`config.mk`:
```
export PLATFORM = asap7
export DESIGN_NAME = instruction_fetch_flat
export DESIGN_NICKNAME = d
export VERILOG_FILES = /design/src/rtl/instruction_fetch_if.sv /design/src/rtl/instruction_fetch.sv /design/src/flat_wrapper.sv
export SDC_FILE = /design/constraint.sdc
export NUM_CORES = 1
export LEC_CHECK = 0
export BUFFER_PORTS_ARGS = -buffer_cell BUFx2_ASAP7_75t_R
export CORE_UTILIZATION = 53
export CORNER = BC
export DETAILED_ROUTE_END_ITERATION = 10
export HOLD_SLACK_MARGIN = 6.0
export PLACE_DENSITY = 0.81
export SETUP_SLACK_MARGIN = 2.0
export SLEW_MARGIN = 10
export SYNTH_ARGS = -nofsm -noshare
export SYNTH_HDL_FRONTEND = slang
export SYNTH_SLANG_ARGS = --single-unit
```
`constraint.sdc`:
```
# times in ps, capacitances in fF
create_clock -name clk -period 210 [get_ports clk]
set_input_delay 31.5 -clock clk [delete_from_list [all_inputs] [get_ports clk]]
set_output_delay 31.5 -clock clk [all_outputs]
set_load 2 [all_outputs]
```
`src/rtl/instruction_fetch_if.sv`:
```
// Memory-side and decoder-side handshake bundle for instruction_fetch.
// master = fetch unit; slave = memory/decoder side.
interface instruction_fetch_if #(
  parameter int I_ADDR_W     = 12,
  parameter int INST_W_BYTES = 2,
  parameter int MEM_DATA_W   = 8
);
  logic                        mem_req;
  logic [I_ADDR_W-1:0]         mem_addr;
  logic [MEM_DATA_W-1:0]       mem_rdata;
  logic                        mem_rvalid;
  logic [INST_W_BYTES*8-1:0]   inst;
  logic                        inst_valid;
  logic                        inst_ready;

  modport master (
    output mem_req,
    output mem_addr,
    input  mem_rdata,
    input  mem_rvalid,
    output inst,
    output inst_valid,
    input  inst_ready
  );

  modport slave (
    input  mem_req,
    input  mem_addr,
    output mem_rdata,
    output mem_rvalid,
    input  inst,
    input  inst_valid,
    output inst_ready
  );
endinterface

```
`src/rtl/instruction_fetch.sv`:
```
// Byte-serial instruction fetch: reads INST_W_BYTES bytes little-endian from
// byte-wide memory and hands the assembled word to the decoder.
module instruction_fetch #(
  parameter int I_ADDR_W     = 12,
  parameter int INST_W_BYTES = 2,
  parameter int MEM_DATA_W   = 8
) (
  input  logic                clk,
  input  logic                rst,
  input  logic [I_ADDR_W-1:0] pc,
  input  logic                fetch_start,
  input  logic                flush,
  output logic                busy,
  instruction_fetch_if.master fif
);

  localparam int INST_W = INST_W_BYTES * 8;
  localparam int CNT_W  = (INST_W_BYTES > 1) ? $clog2(INST_W_BYTES) : 1;
  localparam logic [CNT_W-1:0] LAST_BYTE = CNT_W'(INST_W_BYTES - 1);

  typedef enum logic [1:0] {
    IDLE  = 2'd0,
    FETCH = 2'd1,
    HOLD  = 2'd2
  } state_t;

  state_t              state, state_nxt;
  logic [I_ADDR_W-1:0] base_q, base_nxt;
  logic [CNT_W-1:0]    cnt_q, cnt_nxt;
  logic [INST_W-1:0]   asm_q, asm_nxt;
  logic [INST_W-1:0]   inst_q, inst_nxt;
  logic [INST_W-1:0]   merged;

  always_ff @(posedge clk or posedge rst) begin
    if (rst) state <= IDLE;
    else     state <= state_nxt;
  end

  // Bytes assemble in asm_q; inst_q only changes on a completed word, so a
  // flushed partial fetch never disturbs the last delivered instruction.
  always_ff @(posedge clk or posedge rst) begin
    if (rst) begin
      base_q <= '0;
      cnt_q  <= '0;
      asm_q  <= '0;
      inst_q <= '0;
    end else begin
      base_q <= base_nxt;
      cnt_q  <= cnt_nxt;
      asm_q  <= asm_nxt;
      inst_q <= inst_nxt;
    end
  end

  always_comb begin
    merged = asm_q;
    merged[int'(cnt_q)*MEM_DATA_W +: MEM_DATA_W] = fif.mem_rdata;
  end

  always_comb begin
    state_nxt = state;
    base_nxt  = base_q;
    cnt_nxt   = cnt_q;
    asm_nxt   = asm_q;
    inst_nxt  = inst_q;
    if (flush) begin
      state_nxt = IDLE;
    end else begin
      case (state)
        IDLE: begin
          if (fetch_start) begin
            state_nxt = FETCH;
            base_nxt  = pc;
            cnt_nxt   = '0;
          end
        end
        FETCH: begin
          if (fif.mem_rvalid) begin
            asm_nxt = merged;
            if (cnt_q == LAST_BYTE) begin
              inst_nxt  = merged;
              state_nxt = HOLD;
            end else begin
              cnt_nxt = cnt_q + CNT_W'(1);
            end
          end
        end
        HOLD: begin
          if (fif.inst_ready) begin
            if (fetch_start) begin
              state_nxt = FETCH;
              base_nxt  = pc;
              cnt_nxt   = '0;
            end else begin
              state_nxt = IDLE;
            end
          end
        end
        default: state_nxt = IDLE;
      endcase
    end
  end

  always_comb begin
    fif.mem_req    = (state == FETCH);
    fif.mem_addr   = base_q + I_ADDR_W'(cnt_q);
    fif.inst       = inst_q;
    fif.inst_valid = (state == HOLD);
    busy           = (state == FETCH) || ((state == HOLD) && !fif.inst_ready);
  end

endmodule
```
`src/flat_wrapper.sv`:
```
// flat-port wrapper written by rule: the top's interface ports become plain ports
module instruction_fetch_flat 
#(
  parameter int I_ADDR_W     = 12,
  parameter int INST_W_BYTES = 2,
  parameter int MEM_DATA_W   = 8
)
  (clk, rst, pc, fetch_start, flush, busy, fif_mem_req, fif_mem_addr, fif_mem_rdata, fif_mem_rvalid, fif_inst, fif_inst_valid, fif_inst_ready);
  instruction_fetch_if #(.I_ADDR_W(I_ADDR_W), .INST_W_BYTES(INST_W_BYTES), .MEM_DATA_W(MEM_DATA_W)) fif_i ();
  input  logic clk;
  input  logic rst;
  input  logic [I_ADDR_W-1:0] pc;
  input  logic fetch_start;
  input  logic flush;
  output logic busy;
  output wire logic [$bits(fif_i.mem_req)-1:0] fif_mem_req;
  output wire logic [$bits(fif_i.mem_addr)-1:0] fif_mem_addr;
  input wire logic [$bits(fif_i.mem_rdata)-1:0] fif_mem_rdata;
  input wire logic [$bits(fif_i.mem_rvalid)-1:0] fif_mem_rvalid;
  output wire logic [$bits(fif_i.inst)-1:0] fif_inst;
  output wire logic [$bits(fif_i.inst_valid)-1:0] fif_inst_valid;
  input wire logic [$bits(fif_i.inst_ready)-1:0] fif_inst_ready;
  assign fif_mem_req = fif_i.mem_req;
  assign fif_mem_addr = fif_i.mem_addr;
  assign fif_i.mem_rdata = fif_mem_rdata;
  assign fif_i.mem_rvalid = fif_mem_rvalid;
  assign fif_inst = fif_i.inst;
  assign fif_inst_valid = fif_i.inst_valid;
  assign fif_i.inst_ready = fif_inst_ready;
  instruction_fetch #(.I_ADDR_W(I_ADDR_W), .INST_W_BYTES(INST_W_BYTES), .MEM_DATA_W(MEM_DATA_W)) u_core (.clk(clk), .rst(rst), .pc(pc), .fetch_start(fetch_start), .flush(flush), .busy(busy), .fif(fif_i));
endmodule
```
Word level (Yosys, flattened, before mapping)
Cells that the tools add are included.
Word-level totals
  bits in latches: 0
  bits in writable memories: 0
  memories: 0
  register bits after elaboration: 47
  input bits: 26
  bits in read-only memories: 0
Operators by class
  multiplexer cells: 16
  multipliers: 0
  reductions and logical operators: 11
  equality and inequality tests: 8
  add/sub/neg operators: 3
  shifts and indexed selects: 2
  divide/modulo/power cells: 0
  magnitude comparators: 0
  bitwise logic cells: 1
Operators with widths (number)
  $neg A4 Y33: 1
  $shift A8 B33 Y16 const A: 1
  $shiftx A8 B33 Y16: 1
  $mux W12: 2
  $pmux W12 S2: 1
  $bwmux W16: 1
  $add A12 B1 Y12: 1
  $reduce_and A4 Y1: 3
  $mux W2: 5
  $ne A3 B2 Y1 const B: 3
  $pmux W2 S3: 1
  $reduce_and A3 Y1: 2
  $mux W1: 5
  $ne A2 B1 Y1 const B: 2
  $ne A3 B3 Y1 const B: 1
  $pmux W1 S3: 1
  $reduce_bool A3 Y1: 1
  $eq A2 B1 Y1 const B: 1
  $eq A2 B2 Y1 const B: 1
  $logic_not A2 Y1: 1
  $reduce_bool A2 Y1: 1
  $add A1 B1 Y1 const B: 1
  $logic_and A1 B1 Y1: 1
  $logic_not A1 Y1: 1
  other kinds (2): 2

Depth between registers and ports, before layout
Gate-level depths: netlist (run 1).
  depth after elaboration: 4
  gate-level depth with buffers: 6
  gate-level depth less buffers: 4

Worst setup path after synthesis (run 1)
No wires, ideal clock.
  kind: register -> output
  from: register u_core.cnt_q
  to: output fif_mem_addr[11]
  arrival time: 172.9 ps
  path buffers: 0
  cell stages (with the launch flop): 5
  slack: 5.6 ps
  required time: 178.5 ps
  path through: DFFASRHQNx1 OR5x1 OR3x2 OR3x2 XOR2x2
On the way
  longest elaborated chain between the ends: 1
Ends and longest elaborated chain
  from (decl): line instruction_fetch.sv:29  | logic [CNT_W-1:0] cnt_q, cnt_nxt;
  from (signal assigned): line instruction_fetch.sv:49  | cnt_q <= cnt_nxt;
  $add A12 B1 Y12: line instruction_fetch.sv:106  | fif.mem_addr = base_q + I_ADDR_W'(cnt_q);
  to (decl): line flat_wrapper.sv:17  | output wire logic [$bits(fif_i.mem_addr)-1:0] fif_mem_addr;
Every way passes these cells.

Worst setup path in the final report (run 1)
  from: register u_core.base_q[3]
  to: output fif_mem_addr[11]
On the way
  longest elaborated chain between the ends: 1
Ends and longest elaborated chain
  from (decl): line instruction_fetch.sv:28  | logic [I_ADDR_W-1:0] base_q, base_nxt;
  from (signal assigned): line instruction_fetch.sv:48  | base_q <= base_nxt;
  $add A12 B1 Y12: line instruction_fetch.sv:106
Every way passes these cells.

==> metrics.md, run 1 <==
| Metric | Value |
|---|---|
| Outcome | `finished, violations left` |
| Failing checks | `negative setup slack` |
| Largest buffer count on any clock path | `2` |
| M4 wire length | `41 µm` |
| Area of the core region | `roughly 50 µm²` |
| Largest family of logic cells by synthesized area | `simple AND/OR/NAND/NOR gates` |
| Cell area after synthesis | `about 28 µm²` |
| Port Buffer Count | `between 50 and 60` |
| Antenna cell count | `0` |
| Number of storage elements in the synthesis netlist | `39` |
| Hold Startpoint | `flush` |
| Power per Cell Area | `roughly 27,000 nW/µm²` |
| Share of the synthesized area in the top cell type | `around 54%` |
| Ys async rst share | `between 90% and 100%` |
| Maximum number of pins on one net before global-route repair | `40` |
| Reported leakage power | `20.2 nW` |
| Reg-to-reg critical path startpoint | `u_core.cnt_q` |
| Ports placed on the boundary | `57` |
| Commonest cells in the synthesized netlist | `DFFASRHQNx1_ASAP7_75t_R, NAND2x1_ASAP7_75t_R, OA21x2_ASAP7_75t_R` |
| Critical path startpoint category | `register` |
| Die Footprint | `between 80 and 90 µm²` |
| Endpoint required time on the critical path | `about 180 ps` |
| Fill cell count | `267` |
| Global-route total usage across every layer | `between 7 and 8%` |
| Number of DRC markers after the initial detailed-route iteration | `between 50 and 60` |
| Final #Nets | `between 300 and 400` |
| Synthesized-area fraction occupied by xor and xnor cells | `between 5 and 6%` |
| Highest clock rate | `roughly 4100 MHz` |
| Depth of the worst register-to-register path | `6` |
| Worst rel slew slack | `between 70% and 80%` |
| Top area cells in the synthesized netlist | `DFFASRHQNx1_ASAP7_75t_R, NAND2x1_ASAP7_75t_R, OA21x2_ASAP7_75t_R, XOR2x2_ASAP7_75t_R, OAI21x1_ASAP7_75t_R` |
| Number of sinks on the clock net | `39` |
| Endpoint with the worst hold slack | `u_core.state[0]` |
| Smallest hold slack | `15.2 ps` |
| Maximum ir drop on the vdd rail | `between 5 and 6 mV` |
| Routability Congestion | `0.531` |
| Instance count along the most critical hold path | `3` |
| Critical Path Sink Type | `output pin` |
| Fraction of the yosys area taken by sequential cells | `53.5%` |
| Residual DRC | `0` |
| Yosys warns | `1` |
| Primary FF master, synth | `DFFASRHQNx1_ASAP7_75t_R` |
| Hold Violations, Final | `0` |
| Total half-perimeter wirelength after legalization and detailed placement | `354 µm` |
| Compound-Gate Fraction of Synth Area | `between 10% and 20%` |
| Detailed-routing wirelength on M2 | `~170 µm` |
| Deepest level of the CTS H-tree | `2` |
| Transition time of the tightest slew-check pin | `about 90 ps` |
| Global-route wire length before repair | `between 800 and 900 µm` |
| Final number of setup-violating endpoints | `9` |
| Final wirelength | `510 µm` |
| Worst reg-to-reg setup slack | `around 22 ps` |
| Clock-pin transition on the worst setup and hold timing paths | `24 ps` |
| Worst setup slack before clock tree synthesis | `~4.1 ps` |
| Crit Path Class | `register to output pin` |
| Simple-gate area share of the yosys netlist | `a little under a fifth` |
| Global route overflow | `0` |
| Effective utilization at floorplan | `54.8%` |
| Synthesis-to-finish area growth | `39.1%` |
| Number of vias in the routed layout | `1,999` |
| Die outline height | `9.22 µm` |
| Top-count cell post-synth | `DFFASRHQNx1_ASAP7_75t_R` |
| Final worst clock skew | `about 2.5 ps` |
| Routed M3 length | `261 µm` |
| Arrival time of the worst setup path | `~210 ps` |
| Core occupancy in the finished layout | `about 76%` |
| Shortest period the worst path allows | `~250 ps` |
| Post-Syn Instances | `179` |
| Root buf cell | `BUFx2_ASAP7_75t_R` |
| Post-synthesis cell type with the largest combined area | `DFFASRHQNx1_ASAP7_75t_R` |
| Vias in the first global route | `a little under 2,000` |
| Critical R2R Capture | `u_core.fif.inst[1]` |
| Skew-Pair Late Insertion Delay | `around 38 ps` |
| Synthesized area divided by synthesized cell count | `approximately 0.15 µm²` |
| Clock tree from TritonCTS | `done` |
| Post-detailed-route via-to-cell ratio | `approximately 5.5` |
| Number of distinct standard cells referenced by the synthesized netlist | `23` |
| Clock buffer count from CTS | `5` |
| Maximum fanout count along the critical path | `3` |
| Proportion of layout cells with a drive suffix above 1 | `approximately half` |
| Slack of the critical path | `-35.8 ps` |
| Final ANT Viol Nets | `0` |
| RSZ-0062 raised after global routing | `yes` |
| Synthesized-area fraction occupied by adder cells | `0%` |
| Share of the clock period used by the worst path | `117%` |
| Number of detailed-routing iterations run before antenna repair | `3` |
| MaxCap Viol Count | `0` |
| Horizontal die dimension | `9.22 µm` |
| Final Max Tran Viols | `0` |
| Average wire length per cell after detail routing | `~1.4 µm` |
| Worst hold-check path type | `input pin to register` |
| Site row count | `26` |
==> power breakdown <==
| part | total, mW | switching (mW) | internal [mW] |
|---|---|---|---|
| clock network | 0.135 | 0.0919 | 0.0436 |
| logic | 0.430 | 0.186 | 0.244 |
| registers | 0.462 | 0.0628 | 0.399 |
==> critical path, stage by stage, from the launching register on <==
cell and delay (ps):
DFFASRHQNx1_ASAP7_75t_R 46, OR5x1_ASAP7_75t_R 41, OR3x2_ASAP7_75t_R 28, OR3x2_ASAP7_75t_R 25, XOR2x2_ASAP7_75t_R 24, BUFx3_ASAP7_75t_R 13
==> sequential cells by signal, summed over array words and instances (netlist names) <==
register	count
u_core.asm_q	8
u_core.fif.inst	16
u_core.state	2
u_core.cnt_q	1
u_core.base_q	12
==> cells by family (layout without fill, tap and decap cells) <==
kind of cell | Yosys count | count (layout)
AOI/OAI and AO/OA | 45 | 45
xor gates and xnor gates | 9 | 9
buffers and inverters | 30 | 127
DFF | 39 | 39
other | 1 | 39
and+or+nand+nor | 55 | 55
==> worst max path at each step <==
| stage | from | endpoint |
|---|---|---|
| 4_1_cts | u_core.cnt_q | fif_mem_addr[11] |
| 6_report | u_core.base_q[3] | fif_mem_addr[11] |
| 2_1_floorplan | u_core.cnt_q | fif_mem_addr[11] |
| 3_3_place_gp | u_core.base_q[3] | fif_mem_addr[11] |
| 3_5_place_dp | u_core.base_q[3] | fif_mem_addr[8] |
| 5_1_grt | u_core.base_q[3] | fif_mem_addr[11] |
==> layout by cell type (no fill, tap or decap) <==
cell / n
OR3x1_ASAP7_75t_R: 2
AO21x1_ASAP7_75t_R: 1
OA21x2_ASAP7_75t_R: 31
OR2x6_ASAP7_75t_R: 1
INVx3_ASAP7_75t_R: 2
AO32x1_ASAP7_75t_R: 1
BUFx3_ASAP7_75t_R: 31
OR4x1_ASAP7_75t_R: 1
XOR2x2_ASAP7_75t_R: 9
DFFASRHQNx1_ASAP7_75t_R: 39
OAI21x1_ASAP7_75t_R: 11
OR4x2_ASAP7_75t_R: 1
AND2x2_ASAP7_75t_R: 5
AND3x1_ASAP7_75t_R: 1
BUFx2_ASAP7_75t_R: 71
TIEHIx1_ASAP7_75t_R: 39
OR2x2_ASAP7_75t_R: 1
AND5x1_ASAP7_75t_R: 1
BUFx6f_ASAP7_75t_R: 1
NOR2x1_ASAP7_75t_R: 1
INVx1_ASAP7_75t_R: 22
OR3x2_ASAP7_75t_R: 2
NAND2x1_ASAP7_75t_R: 37
OA211x2_ASAP7_75t_R: 1
OR5x1_ASAP7_75t_R: 2
==> routing by layer <==
metal	track usage [%]	up-vias	part of all wire [%]
M1	-	800	-
M2	14.5	1051	34
M3	16.5	111	51
M4	3.00	37	8.0
M5	3.43	0	6.7
M6	0	0	0
M7	0	-	0
==> layout make-up <==
cell class / instances / area, µm² / share of cell area, %
repair buffers: 97 / 7.60 / 19.8
clock inverters: 2 / 0.146 / 0.380
multi-input cells: 109 / 11.3 / 29.3
flip-flops and latches: 39 / 14.8 / 38.5
clock buffers: 6 / 0.437 / 1.14
tie cells: 39 / 1.71 / 4.44
inverters: 22 / 0.962 / 2.50
well taps: 52 / 1.52 / 3.95
==> repair_timing <==
item                                    in CTS  in global routing
setup buffers                                6                  3
hold endpoints to repair                    23                  0
pin swaps                                   13                  7
endpoints found under the setup margin       8                 10
hold buffers                                20                  0
gates resized for setup                     10                  2
==> through the flow <==
step | power (mW) | cells | TNS (ps) | area (µm²)
3_5_place_dp | 0.875 | 331 | 0 | 35.5
4_1_cts | 1.03 | 365 | -197 | 38.3
3_3_place_gp | 0.871 | 331 | 0 | 35.5
6_report | 1.03 | 366 | -201 | 38.4
2_1_floorplan | 0.733 | 217 | 0 | 29.3
5_1_grt | 1.06 | 366 | -252 | 38.4
Power figures use the tool's default switching activity.
==> run 2, diff against run 1 <==
--- a/config.mk
+++ b/config.mk
@@ -12,6 +12,7 @@
 export HOLD_SLACK_MARGIN = 6.0
 export PLACE_DENSITY = 0.81
 export SETUP_SLACK_MARGIN = 2.0
+export SKIP_CTS_REPAIR_TIMING = 1
 export SLEW_MARGIN = 10
 export SYNTH_ARGS = -nofsm -noshare
 export SYNTH_HDL_FRONTEND = slang
==> run 2 against run 1 <==
Net effect:
- the run still ends with negative setup slack unresolved
- sequential cell count stayed put
- power rose by 0.32%
- sequential share of layout area decreased by 0.16 points
- non-clock buffer count is 2 higher
- final area rose by 0.42%
- global-route usage decreased by 0.91 points
- maximum frequency is 0.29% lower
- via count down 0.90%
- clock-buffer cell count stayed put
- critical endpoint unchanged
- highest routed layer unchanged
==> metrics.md, run 2 (synthesized netlist as in run 1, its figures left out) <==
| Metric | Value |
|---|---|
| Outcome | `finished, violations left` |
| Failing checks | `negative setup slack` |
| Vias in the first global route | `1,808 (-8.7%)` |
| Final ANT Viol Nets | `0 (unchanged)` |
| Overall power of the completed layout | `1.03 mW (+0.32%)` |
| Antenna cell count | `0 (unchanged)` |
| Highest clock rate | `4060 MHz (-0.29%)` |
| Slowest-stage cell, CP | `DFFASRHQNx1_ASAP7_75t_R` |
| Reported leakage power | `20.3 nW (+0.46%)` |
| Maximum fanout count along the critical path | `3 (unchanged)` |
| Depth of the worst register-to-register path | `6 (unchanged)` |
| Final number of setup-violating endpoints | `9 (unchanged)` |
| Non-filler instance count after layout | `368 (+0.55%)` |
| Effective utilization at floorplan | `54.8% (unchanged)` |
| Proportion of layout cells with a drive suffix above 1 | `50.0% (+0.32 points)` |
| Leading cell types in the layout, fill and taps excluded | `BUFx2_ASAP7_75t_R, DFFASRHQNx1_ASAP7_75t_R, TIEHIx1_ASAP7_75t_R` |
| Worst rel slew slack | `73.9% (+1.8 points)` |
| Share of the clock period used by the worst path | `117% (+0.33 points)` |
| Port Buffer Count | `56 (unchanged)` |
| M4 wire length | `41 µm (unchanged)` |
| Ports placed on the boundary | `57 (unchanged)` |
| Worst reg-to-reg setup slack | `22 ps (about the same)` |
| Average wire length per cell after detail routing | `1.37 µm (-1.9%)` |
| Core occupancy in the finished layout | `76.5% (+0.32 points)` |
| Endpoint required time on the critical path | `179 ps (about the same)` |
| Slack of the critical path | `-36.6 ps (-0.704 ps)` |
| Global-route wire length before repair | `756 µm (-11%)` |
| Most used cell, CP | `OR3x2_ASAP7_75t_R` |
| Instance count along the most critical hold path | `3 (unchanged)` |
| Post-detailed-route via-to-cell ratio | `5.38 (-1.4%)` |
| Critical path startpoint category | `register` |
| MaxCap Viol Count | `0 (unchanged)` |
| Number of DRC markers after the initial detailed-route iteration | `56 (+9.8%)` |
| Routability Congestion | `0.531 (unchanged)` |
| RSZ-0062 raised after global routing | `yes` |
| Power per Cell Area | `26,700 nW/µm² (-0.10%)` |
| Global route overflow | `0 (unchanged)` |
| Worst hold-check path type | `input pin to register` |
| Maximum number of pins on one net before global-route repair | `40 (unchanged)` |
| Site row count | `26 (unchanged)` |
| Number of sinks on the clock net | `39 (unchanged)` |
| Root buf cell | `BUFx2_ASAP7_75t_R` |
| Combined buffer and inverter count along the critical path | `1 (unchanged)` |
| Endpoint with the worst hold slack | `u_core.state[0]` |
| Series of cell instances along the critical path | `OR5x1, OR3x2, OR3x2, XOR2x2, BUFx3` |
| Number of vias in the routed layout | `1,981 (-0.90%)` |
| Die Footprint | `85.0 µm² (unchanged)` |
| Arrival time of the worst setup path | `215 ps (about the same)` |
| Hold Violations, Final | `0 (unchanged)` |
| Routed M3 length | `251 µm (-3.8%)` |
| Area of the core region | `50.4 µm² (unchanged)` |
| Horizontal die dimension | `9.22 µm (unchanged)` |
| Number of flip-flops under the largest register name | `16 (unchanged)` |
| Critical Path Sink Type | `output pin` |
| Final wirelength | `503 µm (-1.4%)` |
| # placed instances | `331 (unchanged)` |
| Detailed-routing wirelength on M2 | `178 µm (+2.9%)` |
| Transition time of the tightest slew-check pin | `83.5 ps (-5.81 ps)` |
| Critical R2R Capture | `u_core.fif.inst[1]` |
| Clock buffer count from CTS | `5 (unchanged)` |
| Final worst clock skew | `2.38 ps (-0.164 ps)` |
| Number of detailed-routing iterations run before antenna repair | `2 (-1)` |
| Global-route total usage across every layer | `6.76% (-0.91 points)` |
| Clock-pin transition on the worst setup and hold timing paths | `24 ps (about the same)` |
| Shortest period the worst path allows | `247 ps (+0.703 ps)` |
| Die outline height | `9.22 µm (unchanged)` |
| Hold Startpoint | `flush` |
| Crit Path Class | `register to output pin` |
| Most common library cell in the layout ignoring fill and taps | `BUFx2_ASAP7_75t_R` |
| Gate family responsible for the most delay along the worst path | `simple AND/OR/NAND/NOR gates` |
| Final #Nets | `341 (+0.59%)` |
| Deepest level of the CTS H-tree | `2 (unchanged)` |
| Skew-Pair Late Insertion Delay | `37 ps (about the same)` |
| Final Max Tran Viols | `0 (unchanged)` |
| Final setup TNS | `-204 ps (-2.75 ps)` |
| Synthesis-to-finish area growth | `39.6%` |
| Residual DRC | `0 (unchanged)` |
| Total half-perimeter wirelength after legalization and detailed placement | `354 µm (unchanged)` |
| Slowest stage delay, CP | `46 ps (about the same)` |
| Clock tree from TritonCTS | `done` |
| Largest buffer count on any clock path | `2 (unchanged)` |
| Maximum ir drop on the vdd rail | `5.43 mV (+4.0%)` |
| Reg-to-reg critical path startpoint | `u_core.cnt_q` |
==> run 2: cell count changes in the layout (fill, tap and decap cells not counted) <==
cell,change
BUFx2_ASAP7_75t_R,+1
BUFx3_ASAP7_75t_R,+1
==> run 2: worst max path at each step <==
stage	from	to	slack [ps]	cells after the start
after global placement	u_core.base_q[3]	fif_mem_addr[11]	6	5
after detailed placement	u_core.base_q[3]	fif_mem_addr[8]	4	5
final	u_core.base_q[2]	fif_mem_addr[11]	-37	5
after global routing	u_core.cnt_q	fif_mem_addr[11]	-40	5
after CTS	u_core.base_q[3]	fif_mem_addr[8]	-41	5
after floorplan	u_core.cnt_q	fif_mem_addr[11]	6	4
==> run 2: report_power, final <==
part,total (mW),internal [mW],switching (mW)
Clock,0.135,0.0435,0.0918
Combinational,0.433,0.248,0.186
Sequential,0.462,0.399,0.0629
==> run 2: worst min-delay path: stages <==
cell,delay (ps)
BUFx2_ASAP7_75t_R,11
INVx1_ASAP7_75t_R,10
OA21x2_ASAP7_75t_R,15
==> run 2: stage by stage <==
| stage | area (µm²) | hold slack (ps) | worst slack, ps |
|---|---|---|---|
| after CTS | 36.1 | 3.82 | -41.0 |
| final | 38.6 | 15.3 | -36.6 |
| after detailed placement | 35.5 | 38.1 | 4.08 |
| after global routing | 38.6 | 14.1 | -40.2 |
| after global placement | 35.5 | 37.7 | 6.09 |
| after floorplan | 29.3 | 34.0 | 5.60 |
==> run 2: cell type report <==
type                       count  area (µm²)
clock inverter                 2       0.146
inverter                      22       0.962
clock buffer                   6       0.437
sequential                    39        14.8
tap                           52        1.52
multi-input combinational    109        11.3
timing repair buffer          99        7.76
tie                           39        1.71
fill                         267        11.8
==> run 2: per-layer routing <==
metal / global-route usage (%) / part of all wire, %
M2: 14.0 / 35
M6: 0 / 0
M4: 2.81 / 8.2
M7: 0 / 0
M5: 3.08 / 6.4
M3: 13.4 / 50
==> run 3, diff against run 2 <==
--- a/config.mk
+++ b/config.mk
@@ -6,11 +6,12 @@
 export NUM_CORES = 1
 export LEC_CHECK = 0
 export BUFFER_PORTS_ARGS = -buffer_cell BUFx2_ASAP7_75t_R
+export CORE_MARGIN = 1
 export CORE_UTILIZATION = 53
 export CORNER = BC
 export DETAILED_ROUTE_END_ITERATION = 10
 export HOLD_SLACK_MARGIN = 6.0
-export PLACE_DENSITY = 0.81
+export PLACE_DENSITY_LB_ADDON = 0.25
 export SETUP_SLACK_MARGIN = 2.0
 export SKIP_CTS_REPAIR_TIMING = 1
 export SLEW_MARGIN = 10
==> run 3 against run 2 <==
Net effect:
- critical path type unchanged
- die area unchanged
- maximum frequency grew 1.0%
- final area increased by 0.83%
- final cell count rose by 0.27%
- first-iteration DRC count decreased by 29%
- the run still ends with negative setup slack unresolved
- sequential share of layout area decreased by 0.32 points
- critical endpoint unchanged
- core utilization rose by 0.64 points
- clock skew grew 1.2 ps
- wire length fell by 1.4%
==> metrics.md, run 3 (synthesized netlist as in run 1, its figures left out) <==
| Metric | Value |
|---|---|
| Final #Nets | `342 (+0.29%)` |
| Most used cell, CP | `OR3x2_ASAP7_75t_R` |
| Global-route total usage across every layer | `7.03% (+0.27 points)` |
| Number of DRC markers after the initial detailed-route iteration | `40 (-29%)` |
| Critical Path Sink Type | `output pin` |
| Routability Congestion | `0.547 (+3.0%)` |
| Slack of the critical path | `-34.1 ps (+2.47 ps)` |
| Slowest-stage cell, CP | `DFFASRHQNx1_ASAP7_75t_R` |
| Slowest stage delay, CP | `46 ps (about the same)` |
| Number of sinks on the clock net | `39 (unchanged)` |
| Failing checks | `negative setup slack` |
| Antenna cell count | `0 (unchanged)` |
| Critical path startpoint category | `register` |
| Deepest level of the CTS H-tree | `2 (unchanged)` |
| Clock buffer count from CTS | `5 (unchanged)` |
| Hold Violations, Final | `0 (unchanged)` |
| Number of flip-flops under the largest register name | `16 (unchanged)` |
| Effective utilization at floorplan | `54.8% (unchanged)` |
| Synthesis-to-finish area growth | `40.8%` |
| Post-detailed-route via-to-cell ratio | `5.58 (+3.7%)` |
| Maximum ir drop on the vdd rail | `5.11 mV (-5.9%)` |
| Final wirelength | `496 µm (-1.4%)` |
| Total half-perimeter wirelength after legalization and detailed placement | `365 µm (+3.0%)` |
| Outcome | `finished, violations left` |
| Fill cell count | `248 (-7.1%)` |
| Number of detailed-routing iterations run before antenna repair | `2 (unchanged)` |
| Final Max Tran Viols | `0 (unchanged)` |
| Transition time of the tightest slew-check pin | `60.1 ps (-23.4 ps)` |
| M4 wire length | `49 µm (+20%)` |
| Final setup TNS | `-197 ps (+7.11 ps)` |
| Final number of setup-violating endpoints | `9 (unchanged)` |
| Largest buffer count on any clock path | `2 (unchanged)` |
| Die Footprint | `85.0 µm² (unchanged)` |
| Worst rel slew slack | `81.2% (+7.3 points)` |
| Clock-pin transition on the worst setup and hold timing paths | `28 ps (+4 ps)` |
| Detailed-routing wirelength on M2 | `170 µm (-4.5%)` |
| Global route overflow | `0 (unchanged)` |
| Maximum fanout count along the critical path | `3 (unchanged)` |
| Reported leakage power | `20.6 nW (+1.6%)` |
| Number of vias in the routed layout | `2,060 (+4.0%)` |
| # placed instances | `331 (unchanged)` |
| Final worst clock skew | `3.58 ps (+1.20 ps)` |
| Cell Int Power | `0.723 mW (+4.6%)` |
| Final ANT Viol Nets | `0 (unchanged)` |
| Power per Cell Area | `27,400 nW/µm² (+2.4%)` |
| Area of the core region | `50.4 µm² (unchanged)` |
| Endpoint required time on the critical path | `179 ps (about the same)` |
| Share of the clock period used by the worst path | `116% (-1.2 points)` |
| Clock group share of total power | `15.6% (+2.5 points)` |
| Total net switching power | `0.342 mW (+0.52%)` |
| Global-route wire length before repair | `777 µm (+2.8%)` |
| Leading cell types in the layout, fill and taps excluded | `BUFx2_ASAP7_75t_R, DFFASRHQNx1_ASAP7_75t_R, TIEHIx1_ASAP7_75t_R` |
| Switching power share of the total | `32.1% (-0.88 points)` |
| Total stage count of the critical path | `5 (unchanged)` |
| MaxCap Viol Count | `0 (unchanged)` |
| Vias in the first global route | `1,876 (+3.8%)` |
| Maximum number of pins on one net before global-route repair | `40 (unchanged)` |
| Port Buffer Count | `56 (unchanged)` |
| Smallest hold slack | `5.31 ps (-10.0 ps)` |
| RSZ-0062 raised after global routing | `yes` |
| Overall power of the completed layout | `1.06 mW (+3.3%)` |
| Clock tree from TritonCTS | `done` |
| Residual DRC | `0 (unchanged)` |
| Combinational Power Share | `40.9% (-1.1 points)` |
| Shortest period the worst path allows | `244 ps (-2.47 ps)` |
| Most common library cell in the layout ignoring fill and taps | `BUFx2_ASAP7_75t_R` |
| Site row count | `26 (unchanged)` |
| Depth of the worst register-to-register path | `6 (unchanged)` |
| Average wire length per cell after detail routing | `1.34 µm (-1.7%)` |
| Ports placed on the boundary | `57 (unchanged)` |
| Routed M3 length | `248 µm (-1.2%)` |
| Crit Path Class | `register to output pin` |
| Core occupancy in the finished layout | `77.2% (+0.64 points)` |
| Arrival time of the worst setup path | `213 ps (-2 ps)` |
| Proportion of layout cells with a drive suffix above 1 | `50.2% (+0.16 points)` |
| Series of cell instances along the critical path | `OR5x1, OR3x2, OR3x2, XOR2x2, BUFx3` |
| Combined buffer and inverter count along the critical path | `1 (unchanged)` |
| Root buf cell | `BUFx2_ASAP7_75t_R` |
| Gate family responsible for the most delay along the worst path | `simple AND/OR/NAND/NOR gates` |
| Non-filler instance count after layout | `369 (+0.27%)` |
| Skew-Pair Late Insertion Delay | `39 ps (+2 ps)` |
| Part of the total power dissipated in sequential elements | `43.5% (-1.3 points)` |
| Die outline height | `9.22 µm (unchanged)` |
| Worst hold-check path type | `input pin to asynchronous set/reset pin` |
| Horizontal die dimension | `9.22 µm (unchanged)` |
| Highest clock rate | `4100 MHz (+1.0%)` |
run 3: changes by cell type in the layout (fill, tap and decap cells not counted), sizes merged:
cell,delta
INV,-1
BUF,+2
run 3: layout make-up:
cell class | instances | area, µm² | share of cell area, %
clock inverter | 1 | 0.0875 | 0.225
inverter | 22 | 0.962 | 2.47
tie | 39 | 1.71 | 4.39
multi-input combinational | 109 | 11.3 | 29.0
timing repair buffer | 100 | 7.90 | 20.3
clock buffer | 7 | 0.671 | 1.72
tap | 52 | 1.52 | 3.90
sequential | 39 | 14.8 | 38.0
run 3: through the flow:
stage               area (µm²)  worst slack (ps)
finish                    38.9             -34.1
global route              38.9             -39.9
CTS                       36.4             -39.9
detailed placement        35.6              4.68
global placement          35.6              6.22
floorplan                 29.3              5.60
run 3: final timing paths:
| path | start | slack, ps | end |
|---|---|---|---|
| min in group clk | flush | 15 | u_core.state[0] |
| worst max-delay path | u_core.cnt_q | -34 | fif_mem_addr[11] |
| worst max register to register | u_core.cnt_q | 19 | u_core.fif.inst[1] |
| worst min register to register | u_core.fif.inst[11] | 39 | u_core.fif.inst[11] |
| max in group asynchronous | rst | 181 | u_core.base_q[9] |
| worst min-delay path | rst | 5 | u_core.fif.inst[15] |
run 3: per-layer routing:
layer / vias to the layer above / track usage [%] / share of wire (%)
M1: 806 / - / -
M2: 1103 / 14.9 / 34
M3: 116 / 13.1 / 50
M4: 35 / 3.14 / 9.9
M5: 0 / 3.68 / 5.4
M6: 0 / 0 / 0
M7: - / 0 / 0
run 3: power by group through the flow:
| stage | Clock [mW] | Sequential [mW] | Combinational [mW] |
|---|---|---|---|
| 2_1_floorplan | 0 | 0.476 | 0.257 |
| 3_3_place_gp | 0 | 0.469 | 0.400 |
| 3_5_place_dp | 0 | 0.471 | 0.405 |
| 4_1_cts | 0.168 | 0.463 | 0.406 |
| 5_1_grt | 0.175 | 0.468 | 0.455 |
| 6_report | 0.166 | 0.463 | 0.435 |
run 3: worst min-delay path: stages:
cell	delay, ps
BUFx2_ASAP7_75t_R	11
INVx1_ASAP7_75t_R	6
BUFx6f_ASAP7_75t_R	20
